--- config.mk ---
export PLATFORM = ihp-sg13g2
export DESIGN_NAME = id_ex_stage
export DESIGN_NICKNAME = d
export VERILOG_FILES = /design/src/rtl/riscv_pkg.sv /design/src/rtl/id_ex_stage_hazard_detect.sv /design/src/rtl/id_ex_stage.sv
export SDC_FILE = /design/constraint.sdc
export NUM_CORES = 1
export LEC_CHECK = 0
export BUFFER_PORTS_ARGS = -buffer_cell sg13g2_buf_2
export CORE_AREA = 22 22 271 274
export DETAILED_ROUTE_END_ITERATION = 10
export DIE_AREA = 0 0 293 296
export PLACE_DENSITY = 0.79
export SLEW_MARGIN = 40
export SYNTH_ARGS = -nofsm -noshare
export SYNTH_HDL_FRONTEND = slang
export SYNTH_HIERARCHICAL = 1
export SYNTH_SLANG_ARGS = --single-unit
--- constraint.sdc ---
create_clock -name clk -period 1.86 [get_ports clk]
set_input_delay 0.372 -clock clk [delete_from_list [all_inputs] [get_ports clk]]
set_output_delay 0.372 -clock clk [all_outputs]
set_load 0.05 [all_outputs]
--- src/rtl/riscv_pkg.sv ---
// Shared RV32IM definitions: opcodes, ALUOp encodings and the decoder control bundle
// that travels through the ID/EX and EX/MEM pipeline registers.
package riscv_pkg;

    localparam logic [6:0] OPC_R      = 7'b0110011;
    localparam logic [6:0] OPC_I_ALU  = 7'b0010011;
    localparam logic [6:0] OPC_LOAD   = 7'b0000011;
    localparam logic [6:0] OPC_STORE  = 7'b0100011;
    localparam logic [6:0] OPC_BRANCH = 7'b1100011;
    localparam logic [6:0] OPC_JAL    = 7'b1101111;

    localparam logic [1:0] ALUOP_ADD   = 2'b00;
    localparam logic [1:0] ALUOP_SUB   = 2'b01;
    localparam logic [1:0] ALUOP_FUNCT = 2'b10;

    typedef struct packed {
        logic       reg_write;
        logic       mem_write;
        logic       mem_to_reg;
        logic       branch;
        logic       jump;
        logic       alu_src;
        logic [1:0] alu_op;
    } ctrl_t;

    // What the ID/EX register does on the next edge, highest priority first.
    typedef enum logic [1:0] {
        ACT_FLUSH  = 2'd0,
        ACT_HOLD   = 2'd1,
        ACT_BUBBLE = 2'd2,
        ACT_LOAD   = 2'd3
    } action_e;

endpackage

--- src/rtl/id_ex_stage_hazard_detect.sv ---
// Load-use hazard detection: the instruction in ID reads a register that the load
// currently in EX has not produced yet.
module hazard_detect
    import riscv_pkg::*;
(
    input  logic       id_valid,
    input  logic [6:0] id_opcode,
    input  logic [4:0] id_rs1,
    input  logic [4:0] id_rs2,
    input  logic       ex_valid,
    input  logic       ex_mem_to_reg,
    input  logic [4:0] ex_rd,
    output logic       uses_rs1,
    output logic       uses_rs2,
    output logic       load_use
);

    logic rs1_match;
    logic rs2_match;

    always_comb begin
        uses_rs1 = 1'b0;
        uses_rs2 = 1'b0;
        case (id_opcode)
            OPC_R, OPC_STORE, OPC_BRANCH: begin
                uses_rs1 = 1'b1;
                uses_rs2 = 1'b1;
            end
            OPC_I_ALU, OPC_LOAD: begin
                uses_rs1 = 1'b1;
            end
            default: begin
            end
        endcase

        rs1_match = uses_rs1 && (ex_rd == id_rs1);
        rs2_match = uses_rs2 && (ex_rd == id_rs2);
        // x0 is never a real destination, so a load to x0 cannot create a hazard.
        load_use  = ex_valid && ex_mem_to_reg && (ex_rd != 5'd0) && id_valid
                    && (rs1_match || rs2_match);
    end

endmodule

--- src/rtl/id_ex_stage.sv ---
// ID/EX pipeline register with flush/hold/bubble control and saturating
// performance counters for the five-stage RV32IM core.
module id_ex_stage
    import riscv_pkg::*;
#(
    parameter int XLEN  = 32,
    parameter int CNT_W = 32
) (
    input  logic             clk,
    input  logic             rst_n,
    input  logic             id_valid,
    input  logic [6:0]       id_opcode,
    input  logic [XLEN-1:0]  id_pc,
    input  logic [XLEN-1:0]  id_rs1_data,
    input  logic [XLEN-1:0]  id_rs2_data,
    input  logic [XLEN-1:0]  id_imm,
    input  logic [4:0]       id_rs1,
    input  logic [4:0]       id_rs2,
    input  logic [4:0]       id_rd,
    input  logic [2:0]       id_funct3,
    input  logic [6:0]       id_funct7,
    input  logic             id_RegWrite,
    input  logic             id_MemWrite,
    input  logic             id_MemtoReg,
    input  logic             id_Branch,
    input  logic             id_Jump,
    input  logic             id_ALUSrc,
    input  logic [1:0]       id_ALUOp,
    input  logic             ex_flush,
    input  logic             ex_busy,
    output logic             ex_valid,
    output logic [XLEN-1:0]  ex_pc,
    output logic [XLEN-1:0]  ex_rs1_data,
    output logic [XLEN-1:0]  ex_rs2_data,
    output logic [XLEN-1:0]  ex_imm,
    output logic [4:0]       ex_rs1,
    output logic [4:0]       ex_rs2,
    output logic [4:0]       ex_rd,
    output logic [2:0]       ex_funct3,
    output logic [6:0]       ex_funct7,
    output logic             ex_RegWrite,
    output logic             ex_MemWrite,
    output logic             ex_MemtoReg,
    output logic             ex_Branch,
    output logic             ex_Jump,
    output logic             ex_ALUSrc,
    output logic [1:0]       ex_ALUOp,
    output logic             stall_if_id,
    output logic [CNT_W-1:0] cnt_cycles,
    output logic [CNT_W-1:0] cnt_issued,
    output logic [CNT_W-1:0] cnt_bubbles,
    output logic [CNT_W-1:0] cnt_flushes,
    output logic [CNT_W-1:0] cnt_holds
);

    localparam logic [CNT_W-1:0] CNT_ONE = {{(CNT_W-1){1'b0}}, 1'b1};

    logic            valid_q, valid_d;
    ctrl_t           ctrl_q, ctrl_d;
    ctrl_t           id_ctrl;
    logic [XLEN-1:0] pc_q, pc_d;
    logic [XLEN-1:0] rs1_data_q, rs1_data_d;
    logic [XLEN-1:0] rs2_data_q, rs2_data_d;
    logic [XLEN-1:0] imm_q, imm_d;
    logic [4:0]      rs1_q, rs1_d;
    logic [4:0]      rs2_q, rs2_d;
    logic [4:0]      rd_q, rd_d;
    logic [2:0]      funct3_q, funct3_d;
    logic [6:0]      funct7_q, funct7_d;

    logic [CNT_W-1:0] cycles_q, cycles_d;
    logic [CNT_W-1:0] issued_q, issued_d;
    logic [CNT_W-1:0] bubbles_q, bubbles_d;
    logic [CNT_W-1:0] flushes_q, flushes_d;
    logic [CNT_W-1:0] holds_q, holds_d;

    logic    uses_rs1;
    logic    uses_rs2;
    logic    load_use;
    action_e action;

    hazard_detect u_hazard_detect (
        .id_valid      (id_valid),
        .id_opcode     (id_opcode),
        .id_rs1        (id_rs1),
        .id_rs2        (id_rs2),
        .ex_valid      (valid_q),
        .ex_mem_to_reg (ctrl_q.mem_to_reg),
        .ex_rd         (rd_q),
        .uses_rs1      (uses_rs1),
        .uses_rs2      (uses_rs2),
        .load_use      (load_use)
    );

    function automatic logic [CNT_W-1:0] sat_inc(input logic [CNT_W-1:0] v);
        return (&v) ? v : v + CNT_ONE;
    endfunction

    always_comb begin
        id_ctrl.reg_write  = id_RegWrite;
        id_ctrl.mem_write  = id_MemWrite;
        id_ctrl.mem_to_reg = id_MemtoReg;
        id_ctrl.branch     = id_Branch;
        id_ctrl.jump       = id_Jump;
        id_ctrl.alu_src    = id_ALUSrc;
        id_ctrl.alu_op     = id_ALUOp;

        if (ex_flush) begin
            action = ACT_FLUSH;
        end else if (ex_busy) begin
            action = ACT_HOLD;
        end else if (load_use) begin
            action = ACT_BUBBLE;
        end else begin
            action = ACT_LOAD;
        end

        // A redirect replaces IF/ID, so a flush never stalls even if a hazard is visible.
        stall_if_id = !ex_flush && (ex_busy || load_use);
    end

    always_comb begin
        valid_d    = valid_q;
        ctrl_d     = ctrl_q;
        pc_d       = pc_q;
        rs1_data_d = rs1_data_q;
        rs2_data_d = rs2_data_q;
        imm_d      = imm_q;
        rs1_d      = rs1_q;
        rs2_d      = rs2_q;
        rd_d       = rd_q;
        funct3_d   = funct3_q;
        funct7_d   = funct7_q;

        case (action)
            ACT_FLUSH, ACT_BUBBLE: begin
                // Zeroed controls keep a killed slot from writing registers or memory.
                valid_d = 1'b0;
                ctrl_d  = '0;
            end
            ACT_LOAD: begin
                valid_d    = id_valid;
                ctrl_d     = id_valid ? id_ctrl : '0;
                pc_d       = id_pc;
                rs1_data_d = id_rs1_data;
                rs2_data_d = id_rs2_data;
                imm_d      = id_imm;
                rs1_d      = id_rs1;
                rs2_d      = id_rs2;
                rd_d       = id_rd;
                funct3_d   = id_funct3;
                funct7_d   = id_funct7;
            end
            default: begin
            end
        endcase

        cycles_d  = sat_inc(cycles_q);
        issued_d  = (action == ACT_LOAD && id_valid) ? sat_inc(issued_q) : issued_q;
        bubbles_d = (action == ACT_BUBBLE) ? sat_inc(bubbles_q) : bubbles_q;
        flushes_d = (action == ACT_FLUSH)  ? sat_inc(flushes_q) : flushes_q;
        holds_d   = (action == ACT_HOLD)   ? sat_inc(holds_q)   : holds_q;
    end

    always_ff @(posedge clk) begin
        if (!rst_n) begin
            valid_q    <= 1'b0;
            ctrl_q     <= '0;
            pc_q       <= '0;
            rs1_data_q <= '0;
            rs2_data_q <= '0;
            imm_q      <= '0;
            rs1_q      <= '0;
            rs2_q      <= '0;
            rd_q       <= '0;
            funct3_q   <= '0;
            funct7_q   <= '0;
            cycles_q   <= '0;
            issued_q   <= '0;
            bubbles_q  <= '0;
            flushes_q  <= '0;
            holds_q    <= '0;
        end else begin
            valid_q    <= valid_d;
            ctrl_q     <= ctrl_d;
            pc_q       <= pc_d;
            rs1_data_q <= rs1_data_d;
            rs2_data_q <= rs2_data_d;
            imm_q      <= imm_d;
            rs1_q      <= rs1_d;
            rs2_q      <= rs2_d;
            rd_q       <= rd_d;
            funct3_q   <= funct3_d;
            funct7_q   <= funct7_d;
            cycles_q   <= cycles_d;
            issued_q   <= issued_d;
            bubbles_q  <= bubbles_d;
            flushes_q  <= flushes_d;
            holds_q    <= holds_d;
        end
    end

    assign ex_valid    = valid_q;
    assign ex_pc       = pc_q;
    assign ex_rs1_data = rs1_data_q;
    assign ex_rs2_data = rs2_data_q;
    assign ex_imm      = imm_q;
    assign ex_rs1      = rs1_q;
    assign ex_rs2      = rs2_q;
    assign ex_rd       = rd_q;
    assign ex_funct3   = funct3_q;
    assign ex_funct7   = funct7_q;
    assign ex_RegWrite = ctrl_q.reg_write;
    assign ex_MemWrite = ctrl_q.mem_write;
    assign ex_MemtoReg = ctrl_q.mem_to_reg;
    assign ex_Branch   = ctrl_q.branch;
    assign ex_Jump     = ctrl_q.jump;
    assign ex_ALUSrc   = ctrl_q.alu_src;
    assign ex_ALUOp    = ctrl_q.alu_op;
    assign cnt_cycles  = cycles_q;
    assign cnt_issued  = issued_q;
    assign cnt_bubbles = bubbles_q;
    assign cnt_flushes = flushes_q;
    assign cnt_holds   = holds_q;

endmodule

# [Word level (Yosys, flattened, before mapping)]
# Cells that the tools add are included.
[totals] regBits=322 latchBits=0 ram_bits=0 rom_bits=0 out_inout_bits=323 n_memories=0
[classes] add_sub_neg=5 multipliers=0 div_mod_pow=0 order_cmp=0 n_eq_ne=10 shifts=0 n_mux=8 bitwise=4 reduce_logical=26
[op_table] operator="$add 32x1->32 const B" n=5
[op_table] operator="$reduce_and 32->1" n=5
[op_table] operator="$pmux 8 s2" n=1
[op_table] operator="$eq 7x6->1 const B" n=2
[op_table] operator="$eq 5x5->1" n=2
[op_table] operator="$logic_and 1x1->1" n=8
[op_table] operator="$mux 8" n=1
[op_table] operator="$reduce_and 2->1" n=4
[op_table] operator="$eq 7x2->1 const B" n=1
[op_table] operator="$eq 7x5->1 const B" n=1
[op_table] operator="$eq 7x7->1 const B" n=1
[op_table] operator="$reduce_bool 5->1" n=1
[op_table] operator="$reduce_or 5->1" n=1
[op_table] operator="$eq 2x2->1 const B" n=2
[op_table] operator="$mux 2" n=2
[op_table] operator="$not 1->1" n=4
[op_table] operator="$mux 1" n=3
[op_table] operator="$reduce_or 3->1" n=1
[op_table] operator="$eq 2x1->1 const B" n=1
[op_table] operator="$logic_not 2->1" n=1
[op_table] operator="$logic_or 1x1->1" n=2
[op_table] operator="$pmux 1 s2" n=1
[op_table] operator="$reduce_bool 2->1" n=1
[op_table] operator="$reduce_or 2->1" n=1
[op_table] operator="$logic_not 1->1" n=1

# [Depth between registers and ports, before layout]
# Gate-level depths: netlist (run 1).
[logic_depth] depth_word=12 ltp_mapped=12 ltp_nobuf=9

# [By module]
# The synthesis (run 1) kept the hierarchy.
[modules_own_cells] module="id_ex_stage" instances=1 cells_each=1782 area_per_inst_um2=29710.5 seq_area_each_um2=15774.4
[modules_own_cells] module="hazard_detect" instances=1 cells_each=26 area_per_inst_um2=295.7 seq_area_each_um2=0.0

# [Worst setup path after synthesis (run 1)]
# Ideal clock, no wire load.
[synth_path] path_kind="register -> register" start="register rd_q[4], in the netlist ex_rd[4]" end="register bubbles_q[26], in the netlist cnt_bubbles[26]" setup_time_ps=122 arrival_ps=1700 required_ps=1738 path_slack_ps=38 stages_incl_launch_ff=11 n_path_buf=1 period_less_slack_ps=1822 cell_sequence="dfrbpq_1 > xor2_1 > nor4_1 > a22oi_1 > nor3_2 > nand2b_1 > or4_1 > buf_2 > nor4_2 > nor2b_1 > mux2_1"
[synth_between] elab_chain_cells=9 elab_cells_between_ends=14 cone_classes="eq/ne (3); mux (3); reduce/logical (8)"
[synth_lines] element="start: declaration" line_no="id_ex_stage.sv:67" rtl="logic [4:0] rd_q, rd_d;"
[synth_lines] element="start signal: assignment" line_no="id_ex_stage.sv:192" rtl="rd_q <= rd_d;"
[synth_lines] element="$eq 5x5->1, or another cell as far along" line_no="id_ex_stage_hazard_detect.sv:36" rtl="rs1_match = uses_rs1 && (ex_rd == id_rs1);"
[synth_lines] element="$logic_and 1x1->1, on equally long branches" line_no="id_ex_stage_hazard_detect.sv:36, id_ex_stage_hazard_detect.sv:37, id_ex_stage_hazard_detect.sv:39"
[synth_lines] element="$logic_or 1x1->1 / $logic_and 1x1->1 (equally long branches)" line_no="id_ex_stage_hazard_detect.sv:40, id_ex_stage_hazard_detect.sv:39"
[synth_lines] element="$logic_and 1x1->1 (*)" line_no="id_ex_stage_hazard_detect.sv:40" rtl="&& (rs1_match || rs2_match);"
[synth_lines] element="named net load_use" line_no="id_ex_stage.sv:79" rtl="logic load_use;"
[synth_lines] element="$mux 1 (*)" line_no="id_ex_stage.sv:112" rtl="end else if (load_use) begin"
[synth_lines] element="$mux 2 (*)" line_no="id_ex_stage.sv:110" rtl="end else if (ex_busy) begin"
[synth_lines] element="$mux 2 (*)" line_no="id_ex_stage.sv:108" rtl="if (ex_flush) begin"
[synth_lines] element="$eq 2x2->1 (*)" line_no="id_ex_stage.sv:160" rtl="bubbles_d = (action == ACT_BUBBLE) ? sat_inc(bubbles_q) : bubbles_q;"
[synth_lines] element="$reduce_and 2->1 (no source line) (*)"
[synth_lines] element="end signal: assignment" line_no="id_ex_stage.sv:197" rtl="bubbles_q <= bubbles_d;"
[synth_lines] element="end: declaration" line_no="id_ex_stage.sv:73" rtl="logic [CNT_W-1:0] bubbles_q, bubbles_d;"
# Mark *: on every way through the listed nets, which the timed path passes. The rest lies on a longest branch.
# A chain may end at the register's enable or synchronous reset.

# [Worst setup path after layout (run 1)]
[layout_path] start="register rd_q[4], in the netlist ex_rd[4]" end="register bubbles_q[23], in the netlist cnt_bubbles[23]"
# Same word-level chain as after synthesis.

==> results of run 1 <==
metal layers:
metal / up-vias / wire length [µm] / global-route usage [%]
Metal4: 2 / 3210 / 0.186
Metal3: 497 / 35000 / 17.8
Metal1: 8008 / - / -
Metal5: - / 4 / 0
Metal2: 7265 / 41400 / 28.6
worst reg2reg max path, stage by stage, from the launching register on:
cell	delay (ns)
dfrbpq_2	0.22
buf_1	0.10
nand2b_1	0.07
nand4_1	0.19
nor3_2	0.16
buf_8	0.12
nand2b_2	0.06
or4_1	0.26
nor4_2	0.20
buf_1	0.13
nand3_1	0.10
mux2_1	0.15
sequential cells by signal, summed over array words and instances, names as in the netlist, 2 cells and up:
register and flops:
cnt_issued 32, ex_funct3 3, ex_rs1 5, cnt_bubbles 32, ex_rd 5, cnt_flushes 32
ex_imm 32, ex_funct7 7, ex_rs1_data 32, ex_pc 32, ex_rs2_data 32, ex_rs2 5
ex_ALUOp 2, cnt_holds 32, cnt_cycles 32
power groups by stage:
stage / combinational (W) / clock [W] / sequential [W]
4_1_cts: 0.00109 / 0.00631 / 0.00964
3_3_place_gp: 0.00106 / 0 / 0.00971
3_5_place_dp: 0.00108 / 0 / 0.00971
5_1_grt: 0.00121 / 0.00655 / 0.00965
6_report: 0.00112 / 0.00629 / 0.00964
2_1_floorplan: 0.000379 / 0 / 0.00995
worst paths after layout:
check	from	endpoint	slack, ns	cells past startpoint
min	id_imm[31]	ex_imm[31]	0.22	3
min reg2reg	ex_pc[15]	ex_pc[15]	0.30	2
max	ex_rd[4]	cnt_bubbles[23]	-0.03	11
max reg2reg	ex_rd[4]	cnt_bubbles[23]	-0.03	11
per-stage QoR:
step                hold slack [ns]  setup slack, ns  utilization, %  area [µm²]  TNS (ns)
detailed placement            0.287           -0.543            60.4       37500    -45.36
floorplan                     0.418           0.0381               -       32300         0
finish                        0.216          -0.0261            65.4       40600   -0.0555
global placement              0.285           -0.353            60.3       37400    -29.89
CTS                           0.178          -0.0215            64.6       40100   -0.0240
global route                  0.175           -0.125            65.4       40600     -1.66
area by class of cell:
class	count	area (µm²)
Clock buffer	58	2430
Fill cell	3074	21400
Inverter	49	272
Multi-Input combinational cell	1288	12800
Sequential cell	322	15800
Tie cell	322	2340
Timing Repair Buffer	733	6930
what timing repair did:
action,4_1_cts,5_1_grt
gates cloned,0,0
pin swaps,6,27
setup endpoints to repair,110,78
hold buffers,0,0
endpoints found under the hold margin,0,0
resized for setup,23,62
setup buffers,5,10
==> impl_metrics.ini, run 1 <==
[run_status]
status = complete, but fails checks
violations = setup timing

[critical_path]
end_kind = register
crit_type = register to register
cp_data_required_time_ns = 2.06
cp_num_buf_inv = 3
cpMaxStageDelayCell = or4_1
cpMostUsedCell = buf_1
worst_path_largest_cell_delay_ns = 0.26
path_cells = buf_1 > nand2b_1 > nand4_1 > nor3_2 > buf_8 > nand2b_2 > or4_1 > nor4_2 > buf_1 > nand3_1 > mux2_1
startpoint_type = register
crit_family = simple AND/OR/NAND/NOR gates
crit_path_max_fanout = 4
arrival_ns = 2.09

[detailed_routing]
drc = 0
finalWirelength_mm = 79.6
drt-wirelength-per-cell_um = 28.7
vias_per_cell = 5.69
num_vias = 15772
first_iter_violations = 1099
drtPass1Iterations = 4
ant_nets = 0

[synth]
ys_warn_count = 4
syn-cell-area_um2 = 30000
synth.avg_cell_area_um2 = 16.6
syn_inst = 1806

[clock_network]
h-tree-depth = 3
clkTransAtPathRegs_ns = 0.03
cts_sinks = 322
cts_buffers = 50
cts_tree = done
clock_latency_ns = 0.33
clock_path_buffers = 3
cts_root_buf = buf_8

[place]
gp_congestion = 0.624
hpwlAfterDp_mm = 64.8
numPortBuffers = 495
dp.cells = 2699

[power_and_ir_drop]
powerDensity_nw_per_um2 = 420
ir_drop_mv = 11.5
combPwrFrac_pct = 6.6
leakagePower_nw = 1600
seqPwrFrac_pct = 56.5
p_int_w = 0.0141
switching_share_pct = 17.1
p_sw_w = 0.00291
report.power.total_w = 0.0171
power_frac_clock_pct = 36.9

[final_layout]
stdcell_count = 2772
layout_common_cells = buf_2, tiehi, dfrbpq_1, a21oi_1, nand2_1
n_antenna_cell = 0
num-nets-final = 2939
area.growth.synth_to_final_pct = 35.3
drive_gt1_share_pct = 25.0
final_common_cell = buf_2

[grt]
grt_start_max_net_pins = 9
grt_pass1_wl_mm = 115
grt_pass1_vias = 15195
antenna_found_initial = 0
grt_use_total_pct = 11.4
gr-total-overflow = 0

[timing]
finalCritPeriodShare_pct = 101
min_period_ns = 1.89
slew_viol_final = 0
drv_fanout = 0
worst_slew_pin_slew_ns = 0.470
fmax_ghz = 0.530
rsz0062_at_grt = true
worst_slack_ns = -0.0261
max_slew_margin_pct = 81.3
final_hold_viol_count = 0
clock-skew-final_ns = 0.0187
setup_viol = 4

[job]
drv_cap = 0

[die]
die_h_um = 296
io_pins = 496
coreArea_um2 = 62000
nWellTaps = 0
die_area_um2 = 86700
core.rowCount = 66
start_util_pct = 48.4
die_w_um = 293

[hold_path]
hp-class = input port to register
Power figures use the tool's default switching activity.
==> inputs of run 2 (changes only) <==
--- a/config.mk
+++ b/config.mk
@@ -7,8 +7,8 @@
 export LEC_CHECK = 0
 export BUFFER_PORTS_ARGS = -buffer_cell sg13g2_buf_2
-export CORE_AREA = 22 22 271 274
+export CORE_AREA = 22 22 257 260
 export DETAILED_ROUTE_END_ITERATION = 10
-export DIE_AREA = 0 0 293 296
-export PLACE_DENSITY = 0.79
+export DIE_AREA = 0 0 279 282
+export PLACE_DENSITY_LB_ADDON = 0.15
 export SLEW_MARGIN = 40
 export SYNTH_ARGS = -nofsm -noshare
==> constraint.sdc (replaced) <==
create_clock -name clk -period 2.36 [get_ports clk]
set_input_delay 0.236 -clock clk [delete_from_list [all_inputs] [get_ports clk]]
set_output_delay 0.236 -clock clk [all_outputs]
set_load 0.05 [all_outputs]
==> run 2 against run 1 <==
Via count is 4.6% lower. Sequential cell count stayed put. Utilization rose by 5.4 points. The flow now finishes without violations. Global-route usage rose by 0.39 points. Sequential power decreased by 21%. Count of clock-buffer cells in the layout stayed put. Register-to-register slack better by 0.29 ns. Critical path depth fell by 1. Critical endpoint is now cnt_bubbles[9]. Largest power group unchanged.
==> impl_metrics.ini, run 2 (same netlist as run 1, synthesis figures left out) <==
[detailed_routing]
finalWirelength_mm = 73.5
drtPass1Iterations = 4
drc = 0
ant_nets = 0
drt-wirelength-per-cell_um = 27.4
first_iter_violations = 805
vias_per_cell = 5.61
num_vias = 15044

[power_and_ir_drop]
p_int_w = 0.0111
leakagePower_nw = 1230
p_sw_w = 0.00224
report.power.total_w = 0.0133
ir_drop_mv = 7.25
powerDensity_nw_per_um2 = 342
seqPwrFrac_pct = 56.9
power_frac_clock_pct = 37.0
switching_share_pct = 16.8
combPwrFrac_pct = 6.0

[timing]
finalCritPeriodShare_pct = 89.0
slew_viol_final = 0
fmax_ghz = 0.476
rsz0062_at_grt = false
final_hold_viol_count = 0
drv_fanout = 0
setup_tns_ns = 0
clock-skew-final_ns = 0.0112
min_period_ns = 2.10
setup_viol = 0
worst_slew_pin_slew_ns = 0.435
max_slew_margin_pct = 82.6

[clock_network]
cts_tree = done
cts_root_buf = buf_8
clock_latency_ns = 0.32
clock_path_buffers = 3
cts_setup_buffers = 0
cts_buffers = 50
h-tree-depth = 3
clkTransAtPathRegs_ns = 0.03
cts_sinks = 322
cts_resized = 0
cts_hold_buf = 0

[final_layout]
num-nets-final = 2850
layout_common_cells = buf_2, dfrbpq_1, tiehi, a21oi_1, nand2_1
final_common_cell = buf_2
multi_input_area_um2 = 12600
drive_gt1_share_pct = 21.8
fill_cells = 2611
area.growth.synth_to_final_pct = 29.9
final-seq-area_um2 = 15800
final_area_um2 = 39000
n_antenna_cell = 0
stdcell_count = 2683

[hold_path]
hp-class = input port to register
worstHoldStart = id_rs2_data[27]

[grt]
grt_use_total_pct = 11.8
antenna_found_initial = 0
grt_start_max_net_pins = 9
grt_pass1_vias = 15051
grt_pass1_wl_mm = 109
gr-total-overflow = 0

[die]
die_h_um = 282
coreArea_um2 = 55000
die_area_um2 = 78700
start_util_pct = 54.5
core.rowCount = 62
die_w_um = 279
nWellTaps = 0
io_pins = 496

[critical_path]
cp-startpoint = ex_rd[4]
crit_path_max_fanout = 6
worst_path_largest_cell_delay_ns = 0.32
crit_type = register to register
startpoint_type = register
cpMostUsedCell = buf_1
r2r-start = ex_rd[4]
arrival_ns = 2.30
path_cells = xor2_1 > nor4_1 > a22oi_1 > nor3_2 > nand2b_1 > or4_1 > buf_1 > buf_1 > nor3_1 > mux2_1
cpMaxStageDelayCell = or4_1
cp_data_required_time_ns = 2.56
end_kind = register

[place]
gp_congestion = 0.622
placed_area_um2 = 36500
hpwlAfterDp_mm = 60.0
numPortBuffers = 495
dp.cells = 2625

[run_status]
status = complete, no violations

[job]
drv_cap = 0
[run 2: cell type report]
class / instances / share of cell area [%]
Sequential cell: 322 / 40.5
Multi-Input combinational cell: 1288 / 32.3
Timing Repair Buffer: 644 / 14.3
Clock buffer: 58 / 6.25
Tie cell: 322 / 6.00
Inverter: 49 / 0.698
[run 2: critical path, delay by kind of cell, from the launching register on]
| family | cells | cell delay (ns) |
|---|---|---|
| xor gates and xnor gates | 1 | 0.13 |
| AOI/OAI and AO/OA | 1 | 0.11 |
| and+or+nand+nor | 5 | 1.05 |
| muxes | 1 | 0.19 |
| DFF | 1 | 0.22 |
| buffers and inverters | 2 | 0.28 |
[run 2: power groups by stage]
stage / clock (W) / sequential (W) / combinational (W)
2_1_floorplan: 0 / 0.00784 / 0.000298
4_1_cts: 0.00497 / 0.00759 / 0.000794
3_3_place_gp: 0 / 0.00765 / 0.000780
6_report: 0.00494 / 0.00759 / 0.000804
3_5_place_dp: 0 / 0.00765 / 0.000791
5_1_grt: 0.00516 / 0.00760 / 0.000868
[run 2: per-layer routing]
| metal | wire (µm) | share of wire [%] | up-vias | GRT usage, % |
|---|---|---|---|---|
| Metal5 | 12 | 0.016 | - | 0 |
| Metal4 | 1900 | 2.6 | 2 | 0 |
| Metal3 | 32900 | 45 | 300 | 18.8 |
| Metal2 | 38700 | 53 | 6917 | 29.2 |
| Metal1 | - | - | 7825 | - |
[run 2: worst paths after layout]
| check | cells after the start | end | slack, ns |
|---|---|---|---|
| worst max-delay path | 10 | cnt_bubbles[9] | 0.26 |
| worst min-delay path | 3 | ex_rs2_data[27] | 0.08 |
| worst max register to register | 10 | cnt_bubbles[9] | 0.26 |
| worst min register to register | 2 | cnt_cycles[19] | 0.30 |
[run 2: stage by stage]
step	worst slack (ns)	util (%)	hold slack, ns
final	0.260	70.8	0.0842
after global routing	0.101	70.8	0.0321
after CTS	0.243	70.8	0.0447
after detailed placement	0.184	66.4	0.290
after global placement	0.224	66.4	0.286
after floorplan	0.538	-	0.342
==> inputs of run 3 (changes only) <==
CORE_AREA = 22 22 259 262   (was 22 22 257 260)
DIE_AREA = 0 0 281 284   (was 0 0 279 282)
clock period = 2.4 ns   (was 2.36 ns; I/O delays follow)
==> run 3 against run 2 <==
Global-route usage decreased by 0.075 points. Cell count about the same. Utilization decreased by 1.7 points. Cell area about the same. Sequential cell count unchanged. Setup slack improved by 0.16 ns. First-iteration DRC count decreased by 5.6%. Total power decreased by 1.8%. Via count decreased by 0.49%. Clock power decreased by 2%. Maximum frequency increased by 6.2%. Sequential power decreased by 2%.
==> impl_metrics.ini, run 3 (same netlist as run 1, synthesis figures left out) <==
[run_status]
status = complete, no violations

[critical_path]
rrSetupSlack_ns = 0.42
crit_family = simple AND/OR/NAND/NOR gates
r2r_cells = 9
r2r-start = ex_rd[4]
end_kind = register
cpMaxStageDelayCell = or4_1
path_cells = xor2_1 > nor4_1 > a22oi_1 > nor3_2 > nand2b_1 > or4_1 > nor4_2 > nor2b_1 > mux2_1
startpoint_type = register
timing.rr.end = cnt_bubbles[26]
arrival_ns = 2.18
worst_path_largest_cell_delay_ns = 0.34
crit_type = register to register
cp_num_buf_inv = 0
crit_path_max_fanout = 7
cp_data_required_time_ns = 2.60

[die]
die_h_um = 284
start_util_pct = 53.2
io_pins = 496
coreArea_um2 = 56400
die_area_um2 = 79800
nWellTaps = 0
core.rowCount = 63
die_w_um = 281

[timing]
slew_viol_final = 0
max_slew_margin_pct = 80.3
drv_fanout = 0
min_period_ns = 1.98
setup_viol = 0
timing.hold.ws_ns = 0.0907
finalCritPeriodShare_pct = 82.4
fmax_ghz = 0.506
clock-skew-final_ns = 0.0104
final_hold_viol_count = 0
rsz0062_at_grt = false
setup_tns_ns = 0
worst_slew_pin_slew_ns = 0.494

[hold_path]
holdPathEnd = ex_imm[19]
hp-class = input port to register
worstHoldStart = id_imm[19]
whs_path_depth = 3

[final_layout]
area.growth.synth_to_final_pct = 29.9
final_area_um2 = 39000
layout_common_cells = buf_2, dfrbpq_1, tiehi, a21oi_1, nand2_1
n_antenna_cell = 0
final_common_cell = buf_2
drive_gt1_share_pct = 21.9
fin_util_pct = 69.2
num-nets-final = 2849

[detailed_routing]
route.metal4.wl_mm = 2.23
drtPass1Iterations = 4
first_iter_violations = 760
route.metal3.wl_mm = 32.5
drc = 0
drt-wirelength-per-cell_um = 27.5
vias_per_cell = 5.58
num_vias = 14970
finalWirelength_mm = 73.8
wl_metal2_mm = 39.0
ant_nets = 0

[clock_network]
cts_setup_buffers = 0
cts_tree = done
cts_resized = 0
clock_latency_ns = 0.32
cts_root_buf = buf_8
cts_buffers = 50
cts_hold_buf = 0
clkTransAtPathRegs_ns = 0.03
clock_path_buffers = 3
h-tree-depth = 3
cts_sinks = 322

[place]
hpwlAfterDp_mm = 60.6
gp_congestion = 0.645
placed_area_um2 = 36500
numPortBuffers = 495

[grt]
antenna_found_initial = 0
grt_use_total_pct = 11.7
gr-total-overflow = 0
grt_start_max_net_pins = 9
grt_pass1_wl_mm = 109
grt_pass1_vias = 14836

[power_and_ir_drop]
powerDensity_nw_per_um2 = 336
report.power.total_w = 0.0131
leakagePower_nw = 1320
ir_drop_mv = 24.9

[job]
drv_cap = 0
[run 3: area by class of cell]
class	count	area [µm²]
fillers	2678	17400
tie cells	322	2340
multi-input cells	1288	12600
clock buffers	58	2430
repair buffers	643	5580
flip-flops and latches	322	15800
inverters	49	272
[run 3: how the worst max path moves through the flow]
stage	from	to	slack [ns]	cells past startpoint
CTS	ex_rd[2]	cnt_bubbles[27]	0.42	9
global placement	id_rs2[4]	cnt_bubbles[27]	0.33	10
finish	ex_rd[4]	cnt_bubbles[26]	0.42	9
detailed placement	id_opcode[5]	cnt_bubbles[27]	0.31	10
floorplan	ex_rd[4]	cnt_bubbles[26]	0.58	10
global route	ex_rd[2]	cnt_bubbles[27]	0.28	9
[run 3: through the flow]
step / setup slack [ns] / cells
3_3_place_gp: 0.328 / 2624
4_1_cts: 0.416 / 2682
3_5_place_dp: 0.315 / 2624
5_1_grt: 0.284 / 2682
6_report: 0.422 / 2682
2_1_floorplan: 0.578 / 2127
[run 3: layer usage]
layer / global-route usage (%) / share of wire (%) / vias to the layer above
Metal5: 0.0596 / 0.13 / -
Metal4: 0.308 / 3.0 / 4
Metal3: 18.3 / 44 / 316
Metal2: 29.3 / 53 / 6840
Metal1: - / - / 7810
[run 3: where the power goes]
group	internal, W	switching [W]	total (W)
combinational	0.000267	0.000525	0.000793
clock	0.00322	0.00162	0.00484
sequential	0.00742	0.0000480	0.00747
[run 3: worst min-delay path, cell delays in order]
cell and delay [ns]:
buf_2 0.06, nand2_1 0.03, a21oi_1 0.05
